This run uses the IHP SG13G2 PDK with a modified .lib file. The gates' delay, capacitance and power values were changed, so the results differ from those of the original IHP SG13G2. The other PDK files (.lef, .gds, wire RC) are unchanged.

$ cat src/rtl/datapath_md_pkg.sv
// datapath_md_pkg
//   Shared encodings for the multicycle datapath and its iterative
//   multiply/divide unit. It holds the ALU operation codes, the mul/div
//   operation codes, the next-PC and write-back select encodings, the PSR
//   bit positions and the mul/div FSM state type.
package datapath_md_pkg;

    typedef enum logic [3:0] {
        ALU_ADD  = 4'd0,
        ALU_SUB  = 4'd1,
        ALU_AND  = 4'd2,
        ALU_OR   = 4'd3,
        ALU_XOR  = 4'd4,
        ALU_MOV  = 4'd5,
        ALU_LSH  = 4'd6,
        ALU_ASHR = 4'd7,
        ALU_CMP  = 4'd8,
        ALU_LUI  = 4'd9
    } aluOpE;

    typedef enum logic [1:0] {
        MD_MULU = 2'd0,
        MD_MULS = 2'd1,
        MD_DIVU = 2'd2,
        MD_REMU = 2'd3
    } mdOpE;

    typedef enum logic [1:0] {
        PC_INC  = 2'd0,
        PC_REL  = 2'd1,
        PC_REG  = 2'd2,
        PC_HOLD = 2'd3
    } pcSelE;

    typedef enum logic [1:0] {
        WB_RESULT = 2'd0,
        WB_MEM    = 2'd1,
        WB_LO     = 2'd2,
        WB_HI     = 2'd3
    } wbSelE;

    typedef enum logic [1:0] {
        MD_IDLE = 2'd0,
        MD_RUN  = 2'd1,
        MD_DONE = 2'd2
    } mdStateE;

    localparam int PSR_C = 0;
    localparam int PSR_L = 1;
    localparam int PSR_F = 2;
    localparam int PSR_Z = 6;
    localparam int PSR_N = 7;

endpackage

$ cat src/rtl/datapath_md_muldiv.sv
// muldiv_iter
//   Iterative multiply/divide unit: one shift-add (multiply) or one
//   restoring-subtract (divide/remainder) step per clock, WIDTH steps per
//   operation. Operands are captured when start is accepted in IDLE, so the
//   register file may change while the unit runs.
// Ports
//   clk, reset   clock, asynchronous active-high reset
//   start        request; honoured only in IDLE
//   op           MULU / MULS / DIVU / REMU
//   opA, opB     operands sampled on the accepting edge
//   busy         high throughout RUN
//   done         one-cycle completion pulse (DONE state)
//   div0         sticky divide-by-zero flag, cleared by the next start
//   hi, lo       result registers
module muldiv_iter
    import datapath_md_pkg::*;
#(
    parameter int WIDTH = 16
) (
    input  logic             clk,
    input  logic             reset,
    input  logic             start,
    input  logic [1:0]       op,
    input  logic [WIDTH-1:0] opA,
    input  logic [WIDTH-1:0] opB,
    output logic             busy,
    output logic             done,
    output logic             div0,
    output logic [WIDTH-1:0] hi,
    output logic [WIDTH-1:0] lo
);

    localparam int CNTW = $clog2(WIDTH + 1);

    mdStateE          state;
    mdStateE          stateNext;
    logic [CNTW-1:0]  count;
    mdOpE             opReg;
    logic             negReg;

    logic [WIDTH-1:0] divisor;
    logic [WIDTH-1:0] accHi;
    logic [WIDTH-1:0] accLo;

    mdOpE             opSel;
    logic             startDiv;
    logic             divZero;
    logic             aNeg;
    logic             bNeg;
    logic [WIDTH-1:0] aMag;
    logic [WIDTH-1:0] bMag;
    logic             accept;
    logic             lastStep;

    logic             runDiv;
    logic [WIDTH:0]   mulSum;
    logic [WIDTH:0]   divShift;
    logic             divFits;
    logic [WIDTH-1:0] stepHi;
    logic [WIDTH-1:0] stepLo;
    logic [2*WIDTH-1:0] prod;
    logic [2*WIDTH-1:0] prodNeg;
    logic [WIDTH-1:0] finalHi;
    logic [WIDTH-1:0] finalLo;

    // Operand preparation on the accepting edge. Signed multiply works on
    // magnitudes; the most negative value still fits as an unsigned magnitude.
    assign opSel    = mdOpE'(op);
    assign startDiv = (opSel == MD_DIVU) || (opSel == MD_REMU);
    assign divZero  = startDiv && (opB == '0);
    assign aNeg     = (opSel == MD_MULS) && opA[WIDTH-1];
    assign bNeg     = (opSel == MD_MULS) && opB[WIDTH-1];
    assign aMag     = aNeg ? ('0 - opA) : opA;
    assign bMag     = bNeg ? ('0 - opB) : opB;
    assign accept   = (state == MD_IDLE) && start;
    assign lastStep = (state == MD_RUN) && (count == CNTW'(1));

    // One iteration step. Multiply keeps the partial product in accHi and
    // shifts the multiplier out of accLo; divide shifts the dividend out of
    // accLo into the remainder in accHi and shifts quotient bits into accLo.
    always_comb begin
        runDiv   = (opReg == MD_DIVU) || (opReg == MD_REMU);
        mulSum   = {1'b0, accHi} + (accLo[0] ? {1'b0, divisor} : '0);
        divShift = {accHi, accLo[WIDTH-1]};
        divFits  = divShift >= {1'b0, divisor};
        if (runDiv) begin
            stepHi = divFits ? (divShift[WIDTH-1:0] - divisor) : divShift[WIDTH-1:0];
            stepLo = {accLo[WIDTH-2:0], divFits};
        end else begin
            stepHi = mulSum[WIDTH:1];
            stepLo = {mulSum[0], accLo[WIDTH-1:1]};
        end
    end

    always_comb begin
        prod    = {stepHi, stepLo};
        prodNeg = '0 - prod;
        finalHi = stepHi;
        finalLo = stepLo;
        case (opReg)
            MD_MULU: {finalHi, finalLo} = prod;
            MD_MULS: {finalHi, finalLo} = negReg ? prodNeg : prod;
            MD_DIVU: begin
                finalHi = stepHi;
                finalLo = stepLo;
            end
            MD_REMU: begin
                finalHi = stepLo;
                finalLo = stepHi;
            end
            default: {finalHi, finalLo} = prod;
        endcase
    end

    always_ff @(posedge clk or posedge reset) begin
        if (reset) begin
            state <= MD_IDLE;
        end else begin
            state <= stateNext;
        end
    end

    always_comb begin
        stateNext = state;
        busy      = 1'b0;
        done      = 1'b0;
        case (state)
            MD_IDLE: begin
                if (start) begin
                    stateNext = divZero ? MD_DONE : MD_RUN;
                end
            end
            MD_RUN: begin
                busy = 1'b1;
                if (count == CNTW'(1)) begin
                    stateNext = MD_DONE;
                end
            end
            MD_DONE: begin
                done      = 1'b1;
                stateNext = MD_IDLE;
            end
            default: stateNext = MD_IDLE;
        endcase
    end

    // Control and architecturally visible results. Reset mid-RUN clears
    // HI/LO and returns to IDLE, so no completion pulse follows.
    always_ff @(posedge clk or posedge reset) begin
        if (reset) begin
            count  <= '0;
            opReg  <= MD_MULU;
            negReg <= 1'b0;
            div0   <= 1'b0;
            hi     <= '0;
            lo     <= '0;
        end else if (accept) begin
            count  <= CNTW'(WIDTH);
            opReg  <= opSel;
            negReg <= aNeg ^ bNeg;
            div0   <= divZero;
            if (divZero) begin
                hi <= opA;
                lo <= '1;
            end
        end else if (state == MD_RUN) begin
            count <= count - CNTW'(1);
            if (lastStep) begin
                hi <= finalHi;
                lo <= finalLo;
            end
        end
    end

    // Working registers; their contents are meaningless outside RUN.
    always_ff @(posedge clk) begin
        if (accept) begin
            divisor <= bMag;
            accHi   <= '0;
            accLo   <= aMag;
        end else if (state == MD_RUN) begin
            accHi <= stepHi;
            accLo <= stepLo;
        end
    end

endmodule

$ cat src/rtl/datapath_md.sv
// datapath_md
//   Parametrised multicycle CPU datapath: PC, instruction register,
//   register file, ALU, result register, PSR and an iterative mul/div unit.
//   All enables and selects come from the external control FSM.
// Ports
//   clk, reset            clock, asynchronous active-high reset
//   memdata               memory read data (instruction fetch / load / reg write)
//   pc_en, pc_sel         PC load and next-PC source (inc, pc+sext imm8, regB, hold)
//   instr_en              load instruction register from memdata
//   reg_write, link_dest  register write, to LINK_REG instead of instr[11:8]
//   wb_sel                write-back source (result, memdata, md lo, md hi)
//   src_b_imm, zero_ext   ALU B operand select and imm8 extension
//   alu_op                ALU operation
//   res_en, res_link      result register load, capture pc+1 instead of ALU
//   psr_en                PSR load from ALU flags
//   addr_sel              address = pc (1) or regB (0)
//   md_start, md_op       mul/div start and operation
//   address, mem_wdata    memory address and store data (regA)
//   instr, psr            instruction register, {N,Z,0,0,0,F,L,C}
//   md_busy, md_done, md_div0  mul/div status
module datapath_md
    import datapath_md_pkg::*;
#(
    parameter int WIDTH    = 16,
    parameter int REGBITS  = 4,
    parameter int PC_RESET = 0,
    parameter int LINK_REG = (1 << REGBITS) - 1
) (
    input  logic             clk,
    input  logic             reset,
    input  logic [WIDTH-1:0] memdata,
    input  logic             pc_en,
    input  logic [1:0]       pc_sel,
    input  logic             instr_en,
    input  logic             reg_write,
    input  logic             link_dest,
    input  logic [1:0]       wb_sel,
    input  logic             src_b_imm,
    input  logic             zero_ext,
    input  logic [3:0]       alu_op,
    input  logic             res_en,
    input  logic             res_link,
    input  logic             psr_en,
    input  logic             addr_sel,
    input  logic             md_start,
    input  logic [1:0]       md_op,
    output logic [WIDTH-1:0] address,
    output logic [WIDTH-1:0] mem_wdata,
    output logic [15:0]      instr,
    output logic [7:0]       psr,
    output logic             md_busy,
    output logic             md_done,
    output logic             md_div0
);

    localparam int NREGS = 1 << REGBITS;
    localparam int SHW   = $clog2(WIDTH);

    logic [WIDTH-1:0]        pc;
    logic [WIDTH-1:0]        result;
    logic [WIDTH-1:0]        rf [NREGS];

    logic [REGBITS-1:0]      addrA;
    logic [REGBITS-1:0]      addrB;
    logic [REGBITS-1:0]      addrW;
    logic [WIDTH-1:0]        regA;
    logic [WIDTH-1:0]        regB;
    logic [WIDTH-1:0]        immSext;
    logic [WIDTH-1:0]        immExt;
    logic [WIDTH-1:0]        pcPlus1;
    logic [WIDTH-1:0]        pcNext;
    logic [WIDTH-1:0]        wbData;
    logic [WIDTH-1:0]        mdHi;
    logic [WIDTH-1:0]        mdLo;

    aluOpE                   aluOp;
    logic signed [WIDTH-1:0] aluA;
    logic signed [WIDTH-1:0] aluB;
    logic [SHW-1:0]          shamt;
    logic [WIDTH:0]          sum;
    logic [WIDTH:0]          diff;
    logic                    ltU;
    logic                    ltS;
    logic                    ovfAdd;
    logic                    ovfSub;
    logic [WIDTH-1:0]        aluResult;
    logic                    aluValid;
    logic                    isSubLike;
    logic                    cFlag;
    logic                    fFlag;
    logic [7:0]              aluFlags;

    // Register fields are the low REGBITS of the 4-bit instruction fields.
    assign addrA   = instr[8 +: REGBITS];
    assign addrB   = instr[0 +: REGBITS];
    assign addrW   = link_dest ? REGBITS'(LINK_REG) : addrA;
    assign regA    = rf[addrA];
    assign regB    = rf[addrB];

    assign immSext = {{(WIDTH-8){instr[7]}}, instr[7:0]};
    assign immExt  = zero_ext ? {{(WIDTH-8){1'b0}}, instr[7:0]} : immSext;
    assign pcPlus1 = pc + WIDTH'(1);

    assign address   = addr_sel ? pc : regB;
    assign mem_wdata = regA;

    always_comb begin
        pcNext = pc;
        case (pcSelE'(pc_sel))
            PC_INC:  pcNext = pcPlus1;
            PC_REL:  pcNext = pc + immSext;
            PC_REG:  pcNext = regB;
            PC_HOLD: pcNext = pc;
            default: pcNext = pc;
        endcase
    end

    always_comb begin
        wbData = result;
        case (wbSelE'(wb_sel))
            WB_RESULT: wbData = result;
            WB_MEM:    wbData = memdata;
            WB_LO:     wbData = mdLo;
            WB_HI:     wbData = mdHi;
            default:   wbData = result;
        endcase
    end

    // ALU operand and flag helpers
    assign aluOp  = aluOpE'(alu_op);
    assign aluA   = regA;
    assign aluB   = src_b_imm ? immExt : regB;
    assign shamt  = aluB[SHW-1:0];
    assign sum    = {1'b0, $unsigned(aluA)} + {1'b0, $unsigned(aluB)};
    assign diff   = {1'b0, $unsigned(aluA)} - {1'b0, $unsigned(aluB)};
    assign ltU    = $unsigned(aluA) < $unsigned(aluB);
    assign ltS    = aluA < aluB;
    assign ovfAdd = (aluA[WIDTH-1] == aluB[WIDTH-1]) && (sum[WIDTH-1] != aluA[WIDTH-1]);
    assign ovfSub = (aluA[WIDTH-1] != aluB[WIDTH-1]) && (diff[WIDTH-1] != aluA[WIDTH-1]);

    always_comb begin
        aluResult = '0;
        aluValid  = 1'b1;
        isSubLike = 1'b0;
        cFlag     = 1'b0;
        fFlag     = 1'b0;
        case (aluOp)
            ALU_ADD: begin
                aluResult = sum[WIDTH-1:0];
                cFlag     = sum[WIDTH];
                fFlag     = ovfAdd;
            end
            ALU_SUB, ALU_CMP: begin
                aluResult = diff[WIDTH-1:0];
                isSubLike = 1'b1;
                cFlag     = diff[WIDTH];
                fFlag     = ovfSub;
            end
            ALU_AND:  aluResult = aluA & aluB;
            ALU_OR:   aluResult = aluA | aluB;
            ALU_XOR:  aluResult = aluA ^ aluB;
            ALU_MOV:  aluResult = aluB;
            // A negative B shifts right (logical) by the low bits of B.
            ALU_LSH:  aluResult = aluB[WIDTH-1] ? ($unsigned(aluA) >> shamt)
                                                : ($unsigned(aluA) << shamt);
            ALU_ASHR: aluResult = aluA >>> shamt;
            ALU_LUI:  aluResult = $unsigned(aluB) << (WIDTH / 2);
            default:  aluValid  = 1'b0;
        endcase
    end

    // N is signed less-than for subtract/compare and the result sign for
    // every other operation; Z compares the operands directly on CMP.
    always_comb begin
        aluFlags = '0;
        if (aluValid) begin
            aluFlags[PSR_C] = cFlag;
            aluFlags[PSR_L] = ltU;
            aluFlags[PSR_F] = fFlag;
            aluFlags[PSR_Z] = (aluOp == ALU_CMP) ? (aluA == aluB) : (aluResult == '0);
            aluFlags[PSR_N] = isSubLike ? ltS : aluResult[WIDTH-1];
        end
    end

    always_ff @(posedge clk or posedge reset) begin
        if (reset) begin
            pc     <= WIDTH'(PC_RESET);
            instr  <= '0;
            result <= '0;
            psr    <= '0;
        end else begin
            if (pc_en) begin
                pc <= pcNext;
            end
            if (instr_en) begin
                instr <= memdata[15:0];
            end
            // A compare only updates flags, never the result register.
            if (res_en && (res_link || (aluOp != ALU_CMP))) begin
                result <= res_link ? pcPlus1 : aluResult;
            end
            if (psr_en) begin
                psr <= aluFlags;
            end
        end
    end

    // Register file: combinational read, so a same-cycle read of the
    // register being written still sees the old contents.
    always_ff @(posedge clk) begin
        if (reg_write) begin
            rf[addrW] <= wbData;
        end
    end

    muldiv_iter #(
        .WIDTH (WIDTH)
    ) uMulDiv (
        .clk   (clk),
        .reset (reset),
        .start (md_start),
        .op    (md_op),
        .opA   (regA),
        .opB   (regB),
        .busy  (md_busy),
        .done  (md_done),
        .div0  (md_div0),
        .hi    (mdHi),
        .lo    (mdLo)
    );

endmodule

$ cat config.mk
export PLATFORM = ihp-sg13g2
export DESIGN_NAME = datapath_md
export DESIGN_NICKNAME = d
export VERILOG_FILES = /design/src/rtl/datapath_md_pkg.sv /design/src/rtl/datapath_md_muldiv.sv /design/src/rtl/datapath_md.sv
export SDC_FILE = /design/constraint.sdc
export NUM_CORES = 1
export LEC_CHECK = 0
export ABC_AREA = 1
export BUFFER_PORTS_ARGS = -buffer_cell sg13g2_buf_2
export CAP_MARGIN = 20
export CORE_MARGIN = 20
export CORE_UTILIZATION = 39
export CTS_CLUSTER_DIAMETER = 50
export DETAILED_ROUTE_END_ITERATION = 10
export LIB_FILES = /design/modified/sg13g2_stdcell_typ_1p20V_25C.lib
export PLACE_DENSITY = 0.69
export SLEW_MARGIN = 20
export SYNTH_ARGS = -nofsm -noshare
export SYNTH_HDL_FRONTEND = slang
export SYNTH_SLANG_ARGS = --single-unit
$ cat constraint.sdc
create_clock -name clk -period 2.71 [get_ports clk]
set_input_delay 0.1355 -clock clk [delete_from_list [all_inputs] [get_ports clk]]
set_output_delay 0.1355 -clock clk [all_outputs]
set_load 0.1 [all_outputs]
$ cat ihp-sg13g2_excerpts/config.mk
# Some lines of ihp-sg13g2/config.mk
# A value set with ?= is a default, which the design's own settings replace.
export DONT_USE_CELLS += \
sg13g2_lgcp_1 \
sg13g2_sighold \
sg13g2_slgcp_1 \
sg13g2_dfrbp_2
export IO_PLACER_V ?= Metal2
export IO_PLACER_H ?= Metal3
export MIN_ROUTING_LAYER    ?= Metal2
export MAX_ROUTING_LAYER    ?= Metal5
$ cat ihp-sg13g2_excerpts/tech.lef
# Some lines of ihp-sg13g2/lef/sg13g2_tech.lef
LAYER Metal2
  TYPE ROUTING ;
  DIRECTION VERTICAL ;
  PITCH 0.48 ;
  WIDTH 0.20 ;
END Metal2
LAYER Metal3
  TYPE ROUTING ;
  DIRECTION HORIZONTAL ;
  PITCH 0.42 ;
  WIDTH 0.20 ;
END Metal3
LAYER Metal4
  TYPE ROUTING ;
  DIRECTION VERTICAL ;
  PITCH 0.48 ;
  WIDTH 0.20 ;
END Metal4
LAYER Metal5
  TYPE ROUTING ;
  DIRECTION HORIZONTAL ;
  PITCH 0.42 ;
  WIDTH 0.20 ;
END Metal5
# Some lines of ihp-sg13g2/lef/sg13g2_stdcell.lef
SITE CoreSite
  CLASS CORE ;
  SIZE 0.48 BY 3.78 ;
END CoreSite
$ cat ihp-sg13g2_excerpts/setRC.tcl
# Some lines of ihp-sg13g2/setRC.tcl
# Resistance in kohm and capacitance in pF, per um of wire. Final timing uses extracted values instead.
set_layer_rc -layer Metal2 -resistance 2.53519E-03 -capacitance 1.69121E-04
set_layer_rc -layer Metal3 -resistance 1.54329E-03 -capacitance 1.82832E-04
set_layer_rc -layer Metal4 -resistance 6.31424E-04 -capacitance 1.66454E-04
set_layer_rc -layer Metal5 -resistance 6.84051E-04 -capacitance 8.57431E-05
set_wire_rc -signal -resistance 2.07259E-03 -capacitance 1.73072E-04
set_wire_rc -clock -resistance 2.48603E-03 -capacitance 1.44812E-04
$ cat ihp-sg13g2_excerpts/modified/cells.lib
/* Modified .lib (not the original IHP SG13G2 values) */
/* Excerpt of the modified library that the flow read. It holds, for a selection of cell families,
   the type with the most total area after synthesis of run 1. Some cells of the worst setup path
   after layout of run 1 are included. Delay tables are given for some arcs of that path, cut to the
   rows and columns near its slews and loads. Of an arc's conditions, only those that set its delay
   on the path are kept. Further tables are examples, with their first few index points only.
   Everything else is left out. */
/* /design/modified/sg13g2_stdcell_typ_1p20V_25C.lib (modified) */
library (sg13g2_stdcell_typ_1p20V_25C) {
  delay_model : table_lookup;
  capacitive_load_unit (1,pf);
  leakage_power_unit : "1pW";
  time_unit : "1ns";
  voltage_unit : "1V";
  nom_voltage : 1.2;
  power_lut_template (POWER_7x7ds1) {
    variable_1 : input_transition_time;
    variable_2 : total_output_net_capacitance;
  }
  lu_table_template (TIMING_DELAY_7x7ds1) {
    variable_1 : input_net_transition;
    variable_2 : total_output_net_capacitance;
  }
  power_lut_template (passive_POWER_7x1ds1) {
    variable_1 : input_transition_time;
  }
  cell (sg13g2_a21o_1) {
    area : 12.7008;
    cell_leakage_power : 202.619;
    pin (X) {
      direction : "output";
      function : "((A1*A2)+B1)";
      timing () {
        related_pin : "A1";
        timing_sense : positive_unate;
        timing_type : combinational;
        cell_rise (TIMING_DELAY_7x7ds1) {
          index_1 ("0.0186, 0.0966, 0.174");
          index_2 ("0.001, 0.0234");
          values ( \
            "0.0718841, 0.134799", \
            "0.103812, 0.166839", \
            "0.12644, 0.190465" \
          );
        }
      }
    }
    pin (A1) {
      direction : "input";
      capacitance : 0.00404919;
      rise_capacitance : 0.00403787;
      fall_capacitance : 0.00406053;
    }
    pin (A2) {
      direction : "input";
      capacitance : 0.00418294;
      rise_capacitance : 0.00424857;
      fall_capacitance : 0.00411729;
    }
    pin (B1) {
      direction : "input";
      capacitance : 0.00392113;
      rise_capacitance : 0.00401698;
      fall_capacitance : 0.00382529;
    }
  }
  cell (sg13g2_and2_2) {
    area : 10.8864;
    cell_leakage_power : 206.114;
    pin (X) {
      direction : "output";
      function : "(A*B)";
      timing () {
        related_pin : "A";
        timing_sense : positive_unate;
        timing_type : combinational;
        cell_rise (TIMING_DELAY_7x7ds1) {
          index_1 ("0.0186, 0.0966");
          index_2 ("0.001, 0.0468, 0.078");
          values ( \
            "0.068127, 0.132723, 0.16925", \
            "0.0983069, 0.163601, 0.200128" \
          );
        }
      }
    }
    pin (A) {
      direction : "input";
      capacitance : 0.00322407;
      rise_capacitance : 0.00322915;
      fall_capacitance : 0.00321898;
    }
    pin (B) {
      direction : "input";
      capacitance : 0.00324259;
      rise_capacitance : 0.00331649;
      fall_capacitance : 0.00316869;
    }
  }
  cell (sg13g2_buf_1) {
    area : 7.2576;
    cell_leakage_power : 130.174;
    pin (X) {
      direction : "output";
      function : "A";
    }
    pin (A) {
      direction : "input";
      capacitance : 0.00321401;
      rise_capacitance : 0.00325568;
      fall_capacitance : 0.00317235;
    }
  }
  cell (sg13g2_buf_8) {
    area : 23.5872;
    pin (X) {
      direction : "output";
      function : "A";
      timing () {
        related_pin : "A";
        timing_sense : positive_unate;
        timing_type : combinational;
        cell_rise (TIMING_DELAY_7x7ds1) {
          index_1 ("0.0186, 0.0966");
          index_2 ("0.001, 0.1872, 0.312");
          values ( \
            "0.0541943, 0.12485, 0.167401", \
            "0.0908681, 0.162664, 0.205071" \
          );
        }
        cell_fall (TIMING_DELAY_7x7ds1) {
          index_1 ("0.0186, 0.0966");
          index_2 ("0.001, 0.1872");
          values ( \
            "0.0611496, 0.124726", \
            "0.0971921, 0.161942" \
          );
        }
      }
    }
    pin (A) {
      direction : "input";
      capacitance : 0.0121634;
      rise_capacitance : 0.0123666;
      fall_capacitance : 0.0119603;
    }
  }
  cell (sg13g2_dfrbpq_1) {
    area : 48.9888;
    cell_leakage_power : 786.195;
    pin (Q) {
      direction : "output";
      function : "IQ";
    }
    pin (CLK) {
      direction : "input";
      capacitance : 0.00285277;
      rise_capacitance : 0.00305843;
      fall_capacitance : 0.00261283;
      internal_power () {
        rise_power (passive_POWER_7x1ds1) {
          index_1 ("0.0186, 0.0966");
          values ( \
            "0.0150236, 0.0144983" \
          );
        }
      }
    }
    pin (D) {
      direction : "input";
      capacitance : 0.00146221;
      rise_capacitance : 0.00145182;
      fall_capacitance : 0.00147261;
    }
    pin (RESET_B) {
      direction : "input";
      capacitance : 0.00523926;
      rise_capacitance : 0.00524949;
      fall_capacitance : 0.00523073;
    }
    ff (IQ,IQN) {
      clear : "RESET_B'";
      clocked_on : "CLK";
      next_state : "D";
    }
  }
  cell (sg13g2_dfrbpq_2) {
    area : 50.8032;
    pin (Q) {
      direction : "output";
      function : "IQ";
      timing () {
        related_pin : "CLK";
        timing_sense : non_unate;
        timing_type : rising_edge;
        cell_fall (TIMING_DELAY_7x7ds1) {
          index_1 ("0.0186, 0.0966, 0.174");
          index_2 ("0.001, 0.0468");
          values ( \
            "0.198487, 0.272711", \
            "0.243204, 0.317342", \
            "0.273329, 0.347461" \
          );
        }
      }
    }
    pin (CLK) {
      direction : "input";
      capacitance : 0.00286243;
      rise_capacitance : 0.00306844;
      fall_capacitance : 0.00262208;
    }
    pin (D) {
      direction : "input";
      capacitance : 0.00146598;
      rise_capacitance : 0.00145573;
      fall_capacitance : 0.00147624;
    }
    pin (RESET_B) {
      direction : "input";
      capacitance : 0.00528464;
      rise_capacitance : 0.00529531;
      fall_capacitance : 0.00527575;
    }
    ff (IQ,IQN) {
      clear : "RESET_B'";
      clocked_on : "CLK";
      next_state : "D";
    }
  }
  cell (sg13g2_inv_1) {
    area : 5.4432;
    cell_leakage_power : 54.8128;
    pin (Y) {
      direction : "output";
      function : "!(A)";
    }
    pin (A) {
      direction : "input";
      capacitance : 0.00326889;
      rise_capacitance : 0.00332789;
      fall_capacitance : 0.00320991;
    }
  }
  cell (sg13g2_inv_8) {
    area : 18.144;
    pin (Y) {
      direction : "output";
      function : "!(A)";
      timing () {
        related_pin : "A";
        timing_sense : negative_unate;
        timing_type : combinational;
        cell_rise (TIMING_DELAY_7x7ds1) {
          index_1 ("0.0186, 0.0966");
          index_2 ("0.001, 0.1872");
          values ( \
            "0.0120855, 0.0626246", \
            "0.0222367, 0.0939911" \
          );
        }
      }
    }
    pin (A) {
      direction : "input";
      capacitance : 0.0255938;
      rise_capacitance : 0.0260514;
      fall_capacitance : 0.0251362;
    }
  }
  cell (sg13g2_mux2_1) {
    area : 18.144;
    cell_leakage_power : 310.387;
    pin (X) {
      direction : "output";
      function : "(!S*A0)+(S*A1)";
      timing () {
        related_pin : "A0";
        timing_sense : positive_unate;
        timing_type : combinational;
        cell_rise (TIMING_DELAY_7x7ds1) {
          index_1 ("0.0186, 0.0966, 0.174");
          index_2 ("0.001, 0.0234, 0.039");
          values ( \
            "0.100314, 0.189982, 0.246345", \
            "0.145406, 0.235497, 0.291982", \
            "0.176091, 0.267316, 0.323983" \
          );
        }
      }
    }
    pin (A0) {
      direction : "input";
      capacitance : 0.00400399;
      rise_capacitance : 0.00406513;
      fall_capacitance : 0.00394284;
    }
    pin (A1) {
      direction : "input";
      capacitance : 0.00415384;
      rise_capacitance : 0.00421474;
      fall_capacitance : 0.00409294;
    }
    pin (S) {
      direction : "input";
      capacitance : 0.00727245;
      rise_capacitance : 0.00733909;
      fall_capacitance : 0.0072058;
    }
  }
  cell (sg13g2_nand2_1) {
    area : 7.2576;
    cell_leakage_power : 56.8719;
    pin (Y) {
      direction : "output";
      function : "!(A*B)";
      internal_power () {
        related_pin : "B";
        rise_power (POWER_7x7ds1) {
          index_1 ("0.0186, 0.0966");
          index_2 ("0.001, 0.0234, 0.039");
          values ( \
            "0.00239769, 0.00257904, 0.0025487", \
            "0.00221017, 0.00241171, 0.0024181" \
          );
        }
      }
    }
    pin (A) {
      direction : "input";
      capacitance : 0.00300137;
      rise_capacitance : 0.00304475;
      fall_capacitance : 0.00295799;
    }
    pin (B) {
      direction : "input";
      capacitance : 0.00309724;
      rise_capacitance : 0.00321987;
      fall_capacitance : 0.00297461;
    }
  }
  cell (sg13g2_nand3_1) {
    area : 9.072;
    pin (Y) {
      direction : "output";
      function : "!(A*B*C)";
      timing () {
        related_pin : "B";
        timing_sense : negative_unate;
        timing_type : combinational;
        cell_fall (TIMING_DELAY_7x7ds1) {
          index_1 ("0.0186, 0.0966, 0.174");
          index_2 ("0.001, 0.0234, 0.039");
          values ( \
            "0.0485165, 0.171665, 0.256296", \
            "0.0721638, 0.202989, 0.288047", \
            "0.0877576, 0.231696, 0.318239" \
          );
        }
      }
    }
    pin (A) {
      direction : "input";
      capacitance : 0.00299496;
      rise_capacitance : 0.00303237;
      fall_capacitance : 0.00295755;
    }
    pin (B) {
      direction : "input";
      capacitance : 0.00312987;
      rise_capacitance : 0.00323951;
      fall_capacitance : 0.00302023;
    }
    pin (C) {
      direction : "input";
      capacitance : 0.00309834;
      rise_capacitance : 0.00322426;
      fall_capacitance : 0.00297241;
    }
  }
  cell (sg13g2_nor2_1) {
    area : 7.2576;
    cell_leakage_power : 66.3388;
    pin (Y) {
      direction : "output";
      function : "!(A+B)";
      timing () {
        related_pin : "A";
        timing_sense : negative_unate;
        timing_type : combinational;
        cell_rise (TIMING_DELAY_7x7ds1) {
          index_1 ("0.0186, 0.0966");
          index_2 ("0.001, 0.0234, 0.039");
          values ( \
            "0.0515959, 0.212688, 0.323116", \
            "0.080701, 0.250969, 0.361769" \
          );
        }
      }
    }
    pin (A) {
      direction : "input";
      capacitance : 0.0035576;
      rise_capacitance : 0.00352425;
      fall_capacitance : 0.00359094;
    }
    pin (B) {
      direction : "input";
      capacitance : 0.0034153;
      rise_capacitance : 0.00350154;
      fall_capacitance : 0.00332905;
    }
  }
  cell (sg13g2_o21ai_1) {
    area : 9.072;
    cell_leakage_power : 135.505;
    pin (Y) {
      direction : "output";
      function : "!((A1+A2)*B1)";
      timing () {
        related_pin : "B1";
        timing_sense : negative_unate;
        timing_type : combinational;
        when : "(!A1 * A2)";
        cell_rise (TIMING_DELAY_7x7ds1) {
          index_1 ("0.0186, 0.0966, 0.174");
          index_2 ("0.001, 0.0234");
          values ( \
            "0.0214933, 0.0851677", \
            "0.0409934, 0.12075", \
            "0.0512601, 0.150429" \
          );
        }
      }
      internal_power () {
        related_pin : "B1";
        rise_power (POWER_7x7ds1) {
          index_1 ("0.0186, 0.0966, 0.174");
          index_2 ("0.001, 0.0234, 0.039");
          values ( \
            "0.00210589, 0.0027445, 0.00273502", \
            "0.00191518, 0.002451, 0.00249946", \
            "0.00209956, 0.00227113, 0.00244068" \
          );
        }
      }
    }
    pin (A1) {
      direction : "input";
      capacitance : 0.00431558;
      rise_capacitance : 0.00443415;
      fall_capacitance : 0.00419702;
    }
    pin (A2) {
      direction : "input";
      capacitance : 0.00427597;
      rise_capacitance : 0.00451525;
      fall_capacitance : 0.00403668;
    }
    pin (B1) {
      direction : "input";
      capacitance : 0.00410833;
      rise_capacitance : 0.00422351;
      fall_capacitance : 0.00399314;
    }
  }
  cell (sg13g2_or2_1) {
    area : 9.072;
    cell_leakage_power : 132.129;
    pin (X) {
      direction : "output";
      function : "(A+B)";
      timing () {
        related_pin : "A";
        timing_sense : positive_unate;
        timing_type : combinational;
        cell_rise (TIMING_DELAY_7x7ds1) {
          index_1 ("0.0186, 0.0966");
          index_2 ("0.001, 0.0234");
          values ( \
            "0.0670764, 0.145586", \
            "0.111301, 0.190433" \
          );
        }
      }
    }
    pin (A) {
      direction : "input";
      capacitance : 0.00318469;
      rise_capacitance : 0.0031725;
      fall_capacitance : 0.00319687;
    }
    pin (B) {
      direction : "input";
      capacitance : 0.00296328;
      rise_capacitance : 0.00303016;
      fall_capacitance : 0.0028964;
    }
  }
  cell (sg13g2_tiehi) {
    area : 7.2576;
    cell_leakage_power : 65.034;
    pin (L_HI) {
      direction : "output";
      function : "1";
    }
  }
  cell (sg13g2_xnor2_1) {
    area : 14.5152;
    cell_leakage_power : 260.988;
    pin (Y) {
      direction : "output";
      function : "!(A^B)";
      timing () {
        related_pin : "A";
        timing_sense : non_unate;
        timing_type : combinational;
        cell_rise (TIMING_DELAY_7x7ds1) {
          index_1 ("0.0186, 0.0966");
          index_2 ("0.001, 0.0234, 0.039");
          values ( \
            "0.0630995, 0.216241, 0.320563", \
            "0.0950478, 0.253556, 0.3583" \
          );
        }
      }
    }
    pin (A) {
      direction : "input";
      capacitance : 0.00787051;
      rise_capacitance : 0.00791697;
      fall_capacitance : 0.00782404;
    }
    pin (B) {
      direction : "input";
      capacitance : 0.00712363;
      rise_capacitance : 0.00715345;
      fall_capacitance : 0.00709381;
    }
  }
}
# results with the modified .lib
Use of the excerpt's cells after synthesis of run 1.
Instances and area: dfrbpq_1 (number 400, area 19595.5 um^2); nand2_1 (number 1201, area 8716.4 um^2); o21ai_1 (number 707, area 6413.9 um^2); nand3_1 (number 559, area 5071.2 um^2); inv_1 (number 585, area 3184.3 um^2); a21o_1 (number 222, area 2819.6 um^2); mux2_1 (number 101, area 1832.5 um^2); buf_1 (number 220, area 1596.7 um^2); buf_8 (number 35, area 825.6 um^2); xnor2_1 (number 54, area 783.8 um^2); nor2_1 (number 45, area 326.6 um^2); or2_1 (number 9, area 81.6 um^2); inv_8 (number 3, area 54.4 um^2); and2_2 (number 1, area 10.9 um^2); tiehi (number 1, area 7.3 um^2); types not in the excerpt (19) (number 382, area 4104.1 um^2); all cells (number 4525, area 55424.4 um^2).

Worst setup path after layout of run 1, arc by arc. Loads are pin plus wire capacitance. Wire resistance can move a delay away from a plain table lookup.

Kind: flip-flop to flip-flop. Launch clock arrival: 0.3867 ns.

Arc by arc: dfrbpq_2 (pins CLK to Q, edge in and out rise to fall, input wire delay 0.0000 ns, slew at the input 0.0228 ns, fanout 2, load 0.0209 pF, cell delay 0.2330 ns, output arrival 0.6198 ns); buf_8 (pins A to X, edge in and out fall to fall, input wire delay 0.0002 ns, slew at the input 0.0531 ns, fanout 5, load 0.0703 pF, cell delay 0.1001 ns, output arrival 0.7201 ns); inv_8 (pins A to Y, edge in and out fall to rise, input wire delay 0.0018 ns, slew at the input 0.0404 ns, fanout 7, load 0.0656 pF, cell delay 0.0339 ns, output arrival 0.7559 ns); buf_8 (pins A to X, edge in and out rise to rise, input wire delay 0.0010 ns, slew at the input 0.0320 ns, fanout 4, load 0.0432 pF, cell delay 0.0764 ns, output arrival 0.8334 ns); buf_16 (pins A to X, edge in and out rise to rise, input wire delay 0.0003 ns, slew at the input 0.0330 ns, fanout 3, load 0.0565 pF, cell delay 0.0710 ns, output arrival 0.9047 ns); nand3_1 (pins C to Y, edge in and out rise to fall, input wire delay 0.0024 ns, slew at the input 0.0270 ns, fanout 1, load 0.0042 pF, cell delay 0.0725 ns, output arrival 0.9795 ns); nand3_1 (pins B to Y, edge in and out fall to rise, input wire delay 0.0000 ns, slew at the input 0.0545 ns, fanout 1, load 0.0052 pF, cell delay 0.0506 ns, output arrival 1.0302 ns); nand3_1 (pins B to Y, edge in and out rise to fall, input wire delay 0.0000 ns, slew at the input 0.0399 ns, fanout 2, load 0.0150 pF, cell delay 0.1327 ns, output arrival 1.1630 ns); buf_1 (pins A to X, edge in and out fall to fall, input wire delay 0.0004 ns, slew at the input 0.1302 ns, fanout 1, load 0.0068 pF, cell delay 0.1056 ns, output arrival 1.2690 ns); buf_1 (pins A to X, edge in and out fall to fall, input wire delay 0.0001 ns, slew at the input 0.0324 ns, fanout 1, load 0.0050 pF, cell delay 0.0663 ns, output arrival 1.3354 ns); buf_1 (pins A to X, edge in and out fall to fall, input wire delay 0.0000 ns, slew at the input 0.0247 ns, fanout 1, load 0.0060 pF, cell delay 0.0654 ns, output arrival 1.4009 ns); buf_2 (pins A to X, edge in and out fall to fall, input wire delay 0.0001 ns, slew at the input 0.0271 ns, fanout 1, load 0.0086 pF, cell delay 0.0729 ns, output arrival 1.4739 ns); [16 not listed]; buf_1 (pins A to X, edge in and out fall to fall, input wire delay 0.0000 ns, slew at the input 0.0263 ns, fanout 1, load 0.0087 pF, cell delay 0.0727 ns, output arrival 2.6304 ns); buf_1 (pins A to X, edge in and out fall to fall, input wire delay 0.0002 ns, slew at the input 0.0349 ns, fanout 1, load 0.0091 pF, cell delay 0.0771 ns, output arrival 2.7077 ns); buf_1 (pins A to X, edge in and out fall to fall, input wire delay 0.0002 ns, slew at the input 0.0361 ns, fanout 1, load 0.0064 pF, cell delay 0.0711 ns, output arrival 2.7790 ns); buf_1 (pins A to X, edge in and out fall to fall, input wire delay 0.0001 ns, slew at the input 0.0285 ns, fanout 1, load 0.0069 pF, cell delay 0.0693 ns, output arrival 2.8483 ns); buf_1 (pins A to X, edge in and out fall to fall, input wire delay 0.0001 ns, slew at the input 0.0298 ns, fanout 1, load 0.0042 pF, cell delay 0.0633 ns, output arrival 2.9117 ns); buf_1 (pins A to X, edge in and out fall to fall, input wire delay 0.0000 ns, slew at the input 0.0225 ns, fanout 1, load 0.0056 pF, cell delay 0.0636 ns, output arrival 2.9753 ns); buf_1 (pins A to X, edge in and out fall to fall, input wire delay 0.0000 ns, slew at the input 0.0259 ns, fanout 1, load 0.0046 pF, cell delay 0.0626 ns, output arrival 3.0379 ns); buf_1 (pins A to X, edge in and out fall to fall, input wire delay 0.0000 ns, slew at the input 0.0234 ns, fanout 1, load 0.0057 pF, cell delay 0.0643 ns, output arrival 3.1023 ns); nand3_1 (pins B to Y, edge in and out fall to rise, input wire delay 0.0001 ns, slew at the input 0.0264 ns, fanout 1, load 0.0060 pF, cell delay 0.0425 ns, output arrival 3.1448 ns); nand4_1 (pins A to Y, edge in and out rise to fall, input wire delay 0.0001 ns, slew at the input 0.0617 ns, fanout 1, load 0.0064 pF, cell delay 0.1052 ns, output arrival 3.2501 ns); o21ai_1 (pins B1 to Y, edge in and out fall to rise, input wire delay 0.0001 ns, slew at the input 0.1116 ns, fanout 1, load 0.0074 pF, cell delay 0.0667 ns, output arrival 3.3169 ns); inv_1 (pins A to Y, edge in and out rise to fall, input wire delay 0.0001 ns, slew at the input 0.0988 ns, fanout 1, load 0.0056 pF, cell delay 0.0414 ns, output arrival 3.3584 ns).

Arrival: 3.3584 ns. Data required time: 2.9343 ns. Setup slack: -0.4242 ns.

# results with the modified .lib
==> load_flow_metrics.sql, run 1 <==
INSERT INTO impl_metrics (metric_group, metric, value, unit) VALUES
('timing', 'slew_viol_final', '0', ''),
('detailed_routing', 'wl', '166.4', 'mm'),
('critical_path', 'critPathRequiredTime', '2930', 'ps'),
('timing', 'drv_fanout', '1', ''),
('detailed_routing', 'firstDrtPassIters', '5', ''),
('grt', 'grt_first_pass_wirelength', '244.2', 'mm'),
('critical_path', 'timing.critical_path.to_type', 'flop', ''),
('critical_path', 'reg2regPathDepth', '39', ''),
('timing', 'finalCritPeriodShare', '115.7', '%'),
('synth', 'synth.cell_area', '55420', 'um^2'),
('timing', 'final-setup-viol-count', '51', ''),
('place', 'dpl.hpwl', '130.5', 'mm'),
('synth', 'syn-instance-count', '4525', ''),
('grt', 'grt.total_usage', '12.19', '%'),
('synth', 'synth-xor-area-share', '1.519', '%'),
('timing', 'min_period', '3134', 'ps'),
('cts', 'clkLatencyLatePin', '390', 'ps'),
('critical_path', 'cpMostUsedCell', 'sg13g2_buf_1', ''),
('place', 'placed_area', '64070', 'um^2'),
('critical_path', 'crit_type', 'reg2reg', ''),
('timing', 'worst_hold_slack', '39.86', 'ps'),
('grt', 'first_global_vias', '33770', ''),
('cts', 'tritoncts', 'built', ''),
('finish', 'final_cell_area', '72130', 'um^2'),
('floorplan', 'placeableCoreArea', '141000', 'um^2'),
('place', 'routability_congestion_estimate_from_global_placement', '0.5598', ''),
('finish', 'total_inserted_antenna_cells', '0', ''),
('grt', 'globalRoute.totalOverflow', '0', ''),
('synth', 'synth_compound_gate_area_share', '17.03', '%'),
('pwr', 'cellLeakagePower', '5328', 'nW'),
('synth', 'post_synth_mux_area_share', '3.306', '%'),
('critical_path', 'critPathMaxFanout', '7', ''),
('floorplan', 'design.die.area', '173900', 'um^2'),
('timing', 'slew_headroom', '71.33', '%'),
('detailed_routing', 'route.detailed.wl_per_inst', '28.03', 'um'),
('cts', 'tritoncts_num_sinks', '400', ''),
('pwr', 'power.density', '518.7', 'nW/um^2'),
('grt', 'globalRoute.busiestLayer', 'Metal2', ''),
('critical_path', 'worst_r2r_startpoint', 'instr[2]', ''),
('critical_path', 'cpLargestDelayFamily', 'buffers and inverters', ''),
('place', 'pre_cts_slack', '-585.2', 'ps'),
('synth', 'synthSimpleGateAreaFrac', '30.06', '%'),
('finish', 'layout.nets', '5924', ''),
('cts', 'ctsLongestPathBuffers', '3', ''),
('critical_path', 'slowest_stage', 'sg13g2_dfrbpq_2', ''),
('floorplan', 'die_height', '417.0', 'um'),
('timing', 'timing.final.hold_violations', '0', ''),
('critical_path', 'timing.critical_path.from_type', 'flop', ''),
('synth', 'yosysUniqueCellTypes', '34', ''),
('timing', 'finClkSkew', '35.69', 'ps'),
('run_status', 'result_of_the_run', 'finished, violations left', ''),
('floorplan', 'num_rows', '99', ''),
('finish', 'num-fill-cells', '8359', ''),
('job', 'cap_viol_max_count', '0', ''),
('timing', 'postLayoutSetupSlackWorst', '-424.2', 'ps'),
('detailed_routing', 'drt-vias-per-instance', '5.976', ''),
('timing', 'worst_pin_slew', '718.9', 'ps'),
('run_status', 'violations', 'max-fanout violations, negative setup slack', ''),
('finish', 'multiInputGateArea', '29270', 'um^2'),
('floorplan', 'initial_util', '39.31', '%'),
('synth', 'synth_comb_area_leader', 'simple AND/OR/NAND/NOR gates', ''),
('detailed_routing', 'post-route-drc-count', '0', ''),
('cts', 'cts_root_buf', 'sg13g2_buf_16', ''),
('grt', 'grtUsagemetal2', '27.55', '%'),
('timing', 'grt_setup_unrepaired', 'true', ''),
('synth', 'synth_area_per_cell', '12.25', 'um^2'),
('hold_path', 'min_delay_path_depth', '4', ''),
('grt', 'grt_start_max_net_pins', '17', ''),
('finish', 'most-common-layout-cells', 'sg13g2_nand2_1, sg13g2_buf_1, sg13g2_o21ai_1', ''),
('critical_path', 'timing.rr.end', 'pc[2]', ''),
('hold_path', 'worst_hold_path.endpoint', 'pc[0]', '');
[cells in the mapped netlist]
library cell	number	area [um^2]
sg13g2_inv_4	4	43.55
sg13g2_nand3_1	559	5071
sg13g2_buf_8	35	825.6
sg13g2_nand2b_1	69	626.0
sg13g2_and2_1	1	9.072
sg13g2_tielo	1	7.258
sg13g2_buf_1	220	1597
sg13g2_nor2b_2	1	12.70
sg13g2_xnor2_1	54	783.8
sg13g2_nand2b_2	7	101.6
sg13g2_inv_8	3	54.43
sg13g2_nor3_1	14	127.0
sg13g2_a21oi_2	2	29.03
sg13g2_nand2_1	1201	8716
sg13g2_and2_2	1	10.89
sg13g2_inv_1	585	3184
sg13g2_o21ai_1	707	6414
sg13g2_nand4_1	74	805.6
sg13g2_nand2_2	48	522.5
sg13g2_mux2_1	101	1833
sg13g2_nor2b_1	2	18.14
sg13g2_xor2_1	4	58.06
sg13g2_or2_1	9	81.65
sg13g2_inv_2	20	145.2
sg13g2_buf_4	53	769.3
sg13g2_a221oi_1	3	43.55
sg13g2_buf_2	47	426.4
sg13g2_nand3b_1	18	228.6
sg13g2_a21oi_1	12	108.9
sg13g2_a21o_1	222	2820
sg13g2_a22oi_1	2	21.70
sg13g2_nor2_1	45	326.6
sg13g2_dfrbpq_1	400	19600
sg13g2_tiehi	1	7.258
[power by group]
group | switching (mW) | internal [mW]
Combinational | 8.20 | 5.48
Sequential | 1.06 | 14.7
Clock | 2.79 | 5.22
Total | 12.1 | 25.4
[worst max path at each step]
| stage | end | startpoint | depth (start not counted) |
|---|---|---|---|
| 2_1_floorplan | psr[6] | instr[8] | 34 |
| 3_3_place_gp | psr[6] | instr[2] | 34 |
| 3_5_place_dp | psr[6] | instr[2] | 33 |
| 4_1_cts | psr[6] | instr[2] | 34 |
| 5_1_grt | psr[6] | instr[2] | 33 |
| 6_report | pc[2] | instr[2] | 39 |
[layout make-up]
class                      count  share of cell area, %
inverter                     612                  4.860
clock inverter                29                 0.3270
tie                          307                  3.089
clock buffer                 113                  6.374
sequential                   400                  27.18
timing repair buffer        1320                  17.59
multi-input combinational   3156                  40.57
[metal layers]
| metal | wire length (um) | part of all wire [%] |
|---|---|---|
| Metal5 | 1323 | 0.79 |
| Metal3 | 78120 | 47 |
| Metal4 | 14150 | 8.5 |
| Metal2 | 72830 | 44 |
[repair_timing]
action	CTS	global route
setup buffers	249	80
gates resized for setup	92	136
hold buffers	19	2
pin swaps	61	98
endpoints found under the setup margin	70	84
endpoints found under the hold margin	18	2
[sequential cells by signal, indices dropped and copies added (netlist names), 5 cells and up]
register	cells
uMulDiv.accHi	16
uMulDiv.accLo	16
pc	16
uMulDiv.count	5
psr	5
result	16
uMulDiv.lo	16
uMulDiv.hi	16
uMulDiv.divisor	16
rf	256
instr	16
[through the flow]
stage	util (%)	cells	TNS, ps	total power, mW
finish	51.15	5937	-11530	37.41
global route	51.15	5937	-28190	38.98
CTS	50.67	5930	-9142	36.71
detailed placement	45.44	5526	-22420	27.86
global placement	45.44	5525	-11060	27.67
floorplan	-	4830	-6673	23.95
[worst min-delay path: cells and delay by family]
family / cells / cell delay [ps]
AOI/OAI and AO/OA: 2 / 150
buffers and inverters: 2 / 80
[logic make-up after synthesis]
group	after synthesis
and+or+nand+nor	2049
buffers and inverters	967
xor gates and xnor gates	58
muxes	101
DFF	400
AOI/OAI and AO/OA	948
other	2
Note: power is estimated with default switching activity, not from simulation.
==> run 2: changes to the inputs <==
--- a/config.mk
+++ b/config.mk
@@ -8,12 +8,13 @@
 export ABC_AREA = 1
 export BUFFER_PORTS_ARGS = -buffer_cell sg13g2_buf_2
 export CAP_MARGIN = 20
-export CORE_MARGIN = 20
+export CELL_PAD_IN_SITES_DETAIL_PLACEMENT = 0
+export CELL_PAD_IN_SITES_GLOBAL_PLACEMENT = 1
 export CORE_UTILIZATION = 39
 export CTS_CLUSTER_DIAMETER = 50
 export DETAILED_ROUTE_END_ITERATION = 10
 export LIB_FILES = /design/modified/sg13g2_stdcell_typ_1p20V_25C.lib
-export PLACE_DENSITY = 0.69
+export PLACE_DENSITY = 0.83
 export SLEW_MARGIN = 20
 export SYNTH_ARGS = -nofsm -noshare
 export SYNTH_HDL_FRONTEND = slang
==> constraint.sdc (replaced) <==
create_clock -name clk -period 2.7 [get_ports clk]
set_input_delay 0.135 -clock clk [delete_from_list [all_inputs] [get_ports clk]]
set_output_delay 0.135 -clock clk [all_outputs]
set_load 0.1 [all_outputs]
# results with the modified .lib
==> load_flow_metrics.sql, run 2 (synthesized netlist as in run 1, its figures left out) <==
INSERT INTO impl_metrics (metric_group, metric, value, unit) VALUES
('detailed_routing', 'drt-vias-per-instance', '5.899', ''),
('grt', 'grt_antenna_before_repair', '0', ''),
('detailed_routing', 'drt-initial-drc-count', '2670', ''),
('floorplan', 'num_rows', '99', ''),
('finish', 'layout_commonest_cell', 'sg13g2_nand2_1', ''),
('cts', 'tritoncts', 'built', ''),
('floorplan', 'io_pins', '98', ''),
('finish', 'max_flop_register', 'rf', ''),
('floorplan', 'initial_util', '39.36', '%'),
('detailed_routing', 'route.antenna.remaining_nets', '0', ''),
('timing', 'slew_headroom', '62.11', '%'),
('cts', 'clkLatencyLatePin', '380', 'ps'),
('finish', 'layout.nets', '5869', ''),
('pwr', 'power.ir.vdd_worst', '0.02664', 'V'),
('timing', 'fmaxAchievable', '317.8', 'MHz'),
('pwr', 'power.total', '37.56', 'mW'),
('job', 'cap_viol_max_count', '0', ''),
('grt', 'first_global_vias', '33460', ''),
('cts', 'cts-buffers-inserted', '92', ''),
('critical_path', 'worst_reg_to_reg_setup_slack', '-450', 'ps'),
('timing', 'worst_pin_slew', '950.0', 'ps'),
('detailed_routing', 'firstDrtPassIters', '5', ''),
('place', 'port_buffers', '94', ''),
('timing', 'finClkSkew', '28.22', 'ps'),
('place', 'routability_congestion_estimate_from_global_placement', '0.5485', ''),
('critical_path', 'worst_ep_arrival_time', '3380', 'ps'),
('critical_path', 'cpMostUsedCell', 'sg13g2_nand2_1', ''),
('detailed_routing', 'post-route-drc-count', '0', ''),
('pwr', 'cellLeakagePower', '5302', 'nW'),
('finish', 'total_inserted_antenna_cells', '0', ''),
('critical_path', 'crit_type', 'reg2reg', ''),
('timing', 'timing.final.hold_violations', '0', ''),
('finish', 'multiInputGateArea', '29250', 'um^2'),
('run_status', 'violations', 'max-fanout violations, negative setup slack', ''),
('detailed_routing', 'route.detailed.wl_per_inst', '28.53', 'um'),
('grt', 'globalRoute.totalOverflow', '0', ''),
('grt', 'grt_start_max_net_pins', '17', ''),
('critical_path', 'timing.critical_path.to_type', 'flop', ''),
('cts', 'cts_root_buf', 'sg13g2_buf_16', ''),
('finish', 'most-common-layout-cells', 'sg13g2_nand2_1, sg13g2_buf_1, sg13g2_o21ai_1', ''),
('detailed_routing', 'routed-via-count', '34730', ''),
('critical_path', 'critPathRequiredTime', '2930', 'ps'),
('timing', 'final-setup-viol-count', '52', ''),
('cts', 'cts.htree.levels', '4', ''),
('detailed_routing', 'wl', '167.9', 'mm'),
('floorplan', 'placeableCoreArea', '140800', 'um^2'),
('place', 'placed_area', '64270', 'um^2'),
('critical_path', 'slowest_stage', 'sg13g2_dfrbpq_2', ''),
('timing', 'grt_setup_unrepaired', 'true', ''),
('floorplan', 'die_height', '412.0', 'um'),
('timing', 'slew_viol_final', '0', ''),
('timing', 'min_period', '3146', 'ps'),
('finish', 'seq_area', '19610', 'um^2'),
('finish', 'num-fill-cells', '8543', ''),
('finish', 'finalCoreUtilization', '50.85', '%'),
('finish', 'final_cell_area', '71620', 'um^2'),
('run_status', 'result_of_the_run', 'finished, violations left', ''),
('place', 'placedCellCount', '5589', ''),
('place', 'pre_cts_slack', '-460.7', 'ps'),
('timing', 'postLayoutSetupSlackWorst', '-446.4', 'ps'),
('grt', 'grt.total_usage', '12.50', '%'),
('timing', 'drv_fanout', '1', ''),
('timing', 'totalNegativeSetupSlack', '-11680', 'ps'),
('finish', 'number_of_flip_flops_under_the_largest_register_name', '256', ''),
('grt', 'grt_first_pass_wirelength', '245.0', 'mm'),
('cts', 'worst_setup_hold_path_clk_slew', '20', 'ps'),
('place', 'dpl.hpwl', '134.5', 'mm'),
('cts', 'tritoncts_num_sinks', '400', ''),
('critical_path', 'critPathMaxFanout', '6', ''),
('critical_path', 'timing.critical_path.from_type', 'flop', ''),
('pwr', 'power.density', '524.4', 'nW/um^2'),
('floorplan', 'die_width', '412.0', 'um'),
('finish', 'share_of_post_route_cells_with_drive_strength_above_1', '12.69', '%'),
('timing', 'finalCritPeriodShare', '116.5', '%'),
('finish', 'synthToLayoutAreaGrowth', '29.21', '%'),
('floorplan', 'design.die.area', '169700', 'um^2'),
('hold_path', 'worst_hold_path_type', 'in2reg', ''),
('critical_path', 'crit_path_max_incr_delay', '250', 'ps'),
('timing', 'worst_hold_slack', '56.48', 'ps'),
('floorplan', 'taps', '0', ''),
('cts', 'ctsLongestPathBuffers', '3', ''),
('finish', 'stdcell_count', '5887', '');
==> run 2: area by class of cell <==
class | count | area share, %
multi-input combinational | 3156 | 40.85
clock buffer | 122 | 6.671
sequential | 400 | 27.38
tie | 307 | 3.111
timing repair buffer | 1261 | 16.75
inverter | 612 | 4.930
clock inverter | 29 | 0.3142
==> run 2: routing by layer <==
layer	vias to the layer above	wire length, um	global-route usage, %
Metal1	17330	-	-
Metal2	15850	75230	27.82
Metal3	1510	80390	21.87
Metal4	33	11950	0.7812
Metal5	-	369	0.03392
==> run 2: where the power goes <==
| part | internal, mW | switching (mW) |
|---|---|---|
| Sequential | 14.7 | 1.04 |
| Combinational | 5.34 | 8.18 |
| Clock | 5.42 | 2.86 |
==> run 2: path summary, 6_finish.rpt <==
| path | start | end | cells after the start |
|---|---|---|---|
| worst max register to register | instr[2] | psr[6] | 32 |
| max in group asynchronous | reset | instr[11] | 5 |
| min in group asynchronous | reset | result[10] | 2 |
| worst min-delay path | pc_en | pc[0] | 4 |
| worst max-delay path | instr[2] | psr[6] | 32 |
| worst min register to register | rf[12][13] | rf[12][13] | 2 |
==> run 2: repair_timing <==
action	in CTS	in global routing
resized for setup	107	141
endpoints found under the setup margin	63	77
endpoints found under the hold margin	16	3
pin swaps	37	69
setup buffers	105	65
hold buffers	16	3
==> run 2: critical path, delay by kind of cell (launching register included) <==
kind	cells	cell delay, ps
flops	1	250
simple gates	23	1930
compound gates	2	240
buf+inv	7	600
==> run 3: changes to the inputs <==
--- a/config.mk
+++ b/config.mk
@@ -18,4 +18,5 @@
 export SLEW_MARGIN = 20
 export SYNTH_ARGS = -nofsm -noshare
 export SYNTH_HDL_FRONTEND = slang
+export SYNTH_HIERARCHICAL = 1
 export SYNTH_SLANG_ARGS = --single-unit
# results with the modified .lib
==> load_flow_metrics.sql, run 3 <==
INSERT INTO impl_metrics (metric_group, metric, value, unit) VALUES
('run_status', 'result_of_the_run', 'finished, violations left', ''),
('run_status', 'violations', 'max-fanout violations, negative setup slack', ''),
('detailed_routing', 'drt-vias-per-instance', '5.846', ''),
('place', 'placedCellCount', '5608', ''),
('pwr', 'power.density', '520.8', 'nW/um^2'),
('finish', 'most-common-layout-cells', 'sg13g2_nand2_1, sg13g2_buf_1, sg13g2_nand3_1', ''),
('timing', 'slew_headroom', '71.07', '%'),
('grt', 'groute.layer.metal4.usage', '0.6856', '%'),
('cts', 'cts.htree.levels', '4', ''),
('grt', 'grtUsagemetal2', '27.55', '%'),
('critical_path', 'worst_ep_arrival_time', '3450', 'ps'),
('synth', 'synth.cell_area', '56740', 'um^2'),
('critical_path', 'timing.critical_path.from_type', 'flop', ''),
('pwr', 'power_internal', '25.82', 'mW'),
('timing', 'worst_pin_slew', '725.3', 'ps'),
('floorplan', 'taps', '0', ''),
('finish', 'share_of_post_route_cells_with_drive_strength_above_1', '13.47', '%'),
('grt', 'grt.total_usage', '12.36', '%'),
('cts', 'cts_root_buf', 'sg13g2_buf_16', ''),
('critical_path', 'timing.critical_path.to_type', 'flop', ''),
('pwr', 'power.ir.vdd_worst', '0.03262', 'V'),
('synth', 'yosysUniqueCellTypes', '37', ''),
('pwr', 'seq_pwr_share', '41.3', '%'),
('place', 'dpl.hpwl', '132.9', 'mm'),
('critical_path', 'timing.critical_path.buf_inv', '15', ''),
('grt', 'global_route.usage.metal3', '21.38', '%'),
('place', 'port_buffers', '94', ''),
('synth', 'synth_most_common_cell', 'sg13g2_nand2_1', ''),
('pwr', 'clock_power_share', '21.5', '%'),
('finish', 'synthToLayoutAreaGrowth', '29.28', '%'),
('finish', 'number_of_flip_flops_under_the_largest_register_name', '256', ''),
('grt', 'grt_antenna_before_repair', '2', ''),
('detailed_routing', 'route.antenna.remaining_nets', '0', ''),
('detailed_routing', 'routed-via-count', '35320', ''),
('detailed_routing', 'post-route-drc-count', '0', ''),
('finish', 'total_inserted_antenna_cells', '0', ''),
('grt', 'globalRoute.totalOverflow', '0', ''),
('synth', 'synth.top_cell.area_share', '34.54', '%'),
('grt', 'globalRoute.busiestLayer', 'Metal2', ''),
('timing', 'drv_fanout', '1', ''),
('cts', 'worst_setup_hold_path_clk_slew', '20', 'ps'),
('critical_path', 'crit_type', 'reg2reg', ''),
('cts', 'ctsLongestPathBuffers', '3', ''),
('critical_path', 'crit_path_max_incr_delay', '240', 'ps'),
('detailed_routing', 'wl', '169.8', 'mm'),
('pwr', 'net_switching', '12.38', 'mW'),
('cts', 'clkLatencyLatePin', '390', 'ps'),
('finish', 'stdcell_count', '6041', ''),
('detailed_routing', 'route.detailed.wl_per_inst', '28.10', 'um'),
('floorplan', 'design.die.area', '173400', 'um^2'),
('finish', 'max_flop_register', 'rf', ''),
('finish', 'layout_commonest_cell', 'sg13g2_nand2_1', ''),
('synth', 'total_number_of_yosys_warnings', '4', ''),
('timing', 'slew_viol_final', '0', ''),
('synth', 'synth_seq_area_share', '34.54', '%'),
('floorplan', 'num_rows', '100', ''),
('cts', 'cts-buffers-inserted', '93', ''),
('job', 'cap_viol_max_count', '0', ''),
('critical_path', 'critPathRequiredTime', '2950', 'ps'),
('synth', 'synth_area_per_cell', '12.44', 'um^2'),
('grt', 'grt_start_max_net_pins', '17', ''),
('critical_path', 'cpLargestDelayFamily', 'simple AND/OR/NAND/NOR gates', ''),
('place', 'routability_congestion_estimate_from_global_placement', '0.5378', ''),
('critical_path', 'cpMostUsedCell', 'sg13g2_buf_1', ''),
('synth', 'synth.top_cells.by_count', 'sg13g2_nand2_1, sg13g2_nand3_1, sg13g2_o21ai_1', ''),
('timing', 'grt_setup_unrepaired', 'true', ''),
('synth', 'ys_seq_elements', '400', ''),
('floorplan', 'initial_util', '39.38', '%'),
('timing', 'fmaxAchievable', '312.9', 'MHz'),
('timing', 'timing.final.hold_violations', '0', ''),
('synth', 'synthFlopType', 'sg13g2_dfrbpq_1', ''),
('hold_path', 'worst_hold_path_type', 'in2reg', ''),
('timing', 'finalCritPeriodShare', '118.3', '%'),
('critical_path', 'slowest_stage', 'sg13g2_dfrbpq_2', ''),
('synth', 'syn-instance-count', '4560', ''),
('pwr', 'p_comb_share', '37.2', '%'),
('finish', 'layout.nets', '6023', ''),
('grt', 'grt_first_pass_wirelength', '247.9', 'mm'),
('critical_path', 'critPathMaxFanout', '4', ''),
('timing', 'finClkSkew', '41.55', 'ps'),
('detailed_routing', 'drt-initial-drc-count', '2685', ''),
('floorplan', 'die_height', '416.4', 'um'),
('cts', 'tritoncts_num_sinks', '400', ''),
('detailed_routing', 'firstDrtPassIters', '5', ''),
('floorplan', 'die_width', '416.4', 'um'),
('floorplan', 'placeableCoreArea', '144100', 'um^2'),
('synth', 'synth.area.top_cells', 'sg13g2_dfrbpq_1, sg13g2_nand2_1, sg13g2_nand3_1, sg13g2_o21ai_1, sg13g2_inv_1', ''),
('timing', 'postLayoutSetupSlackWorst', '-495.4', 'ps'),
('timing', 'min_period', '3195', 'ps'),
('pwr', 'swShare', '32.40', '%'),
('synth', 'synth_largest_area_cell', 'sg13g2_dfrbpq_1', ''),
('cts', 'tritoncts', 'built', ''),
('floorplan', 'io_pins', '98', ''),
('pwr', 'cellLeakagePower', '5447', 'nW'),
('timing', 'totalNegativeSetupSlack', '-18720', 'ps'),
('timing', 'final-setup-viol-count', '55', ''),
('grt', 'first_global_vias', '34220', '');
run 3: cell count changes after synthesis, moves of 14 or more:
cell	before	now
sg13g2_nand2_2	48	91
sg13g2_mux2_1	101	118
sg13g2_o21ai_1	707	640
sg13g2_buf_1	220	178
sg13g2_buf_16	0	21
sg13g2_nand3_1	559	667
sg13g2_a21o_1	222	174
sg13g2_buf_8	35	49
sg13g2_inv_1	585	603
run 3: logic make-up (layout without fill, tap and decap cells):
logic type      count (synthesis)  in the layout  synth area share [%]
simple gates                 2194           2194                 31.73
flops                         400            400                 34.54
other cells                     3            307               0.03838
compound gates                834            834                 14.52
xor+xnor                       58             58                 1.484
buf+inv                       953           2130                 13.91
mux                           118            118                 3.774
run 3: path summary, 6_finish.rpt:
check	endpoint	cells past startpoint	slack, ps	from
setup / recovery	uMulDiv/hi[15]	40	-500	uMulDiv/accHi[0]
hold / removal	result[14]	3	80	res_link
setup reg to reg	uMulDiv/hi[15]	40	-500	uMulDiv/accHi[0]
hold reg to reg	psr[1]	2	320	psr[1]
max in group asynchronous	uMulDiv/lo[13]	5	1770	reset
min in group asynchronous	uMulDiv/hi[13]	2	180	reset
run 3: final cells by class:
cell class | count | area [um^2]
sequential | 400 | 19620
timing repair buffer | 1355 | 13260
clock inverter | 35 | 293.9
inverter | 623 | 3580
clock buffer | 117 | 4692
fill | 8673 | 70720
tie | 307 | 2228
multi-input combinational | 3204 | 29670
run 3: stage by stage:
stage                     total power, mW  area, um^2  setup WS (ps)  utilization, %  hold slack [ps]
final                               38.20       73350         -495.4           50.91            84.66
after global routing                39.79       73350         -764.8           50.91            28.02
after CTS                           37.03       71830         -306.9           49.86            10.15
after detailed placement            28.03       64260         -497.6           44.61            316.1
after global placement              27.90       64230         -392.8           44.59            310.2
after floorplan                     23.92       59050         -230.5               -            231.4
run 3: routing by layer:
layer	share of wire, %	wire length (um)
Metal3	47	79630
Metal2	45	76510
Metal4	7.1	12140
Metal5	0.87	1479
run 3: power by group through the flow:
stage                     Combinational (mW)  Sequential, mW  Clock, mW
final                                   14.2            15.8       8.22
after global routing                    15.4            15.9       8.49
after CTS                               13.1            15.7       8.22
after detailed placement                12.2            15.8          0
after global placement                  12.1            15.8          0
after floorplan                         8.39            15.5          0
run 3: worst register-to-register path, delay by kind of cell, from the launching register on:
kind	cells	stage delay [ps]
and+or+nand+nor	22	1540
buffers and inverters	15	970
DFF	1	240
AOI/OAI and AO/OA	3	320
run 3: repair_timing:
action / in CTS / in global routing
resized for setup: 109 / 212
endpoints found under the setup margin: 59 / 94
hold endpoints to repair: 25 / 4
cloned: 0 / 0
setup buffers: 226 / 161
hold buffers: 27 / 1
pin swaps: 61 / 90
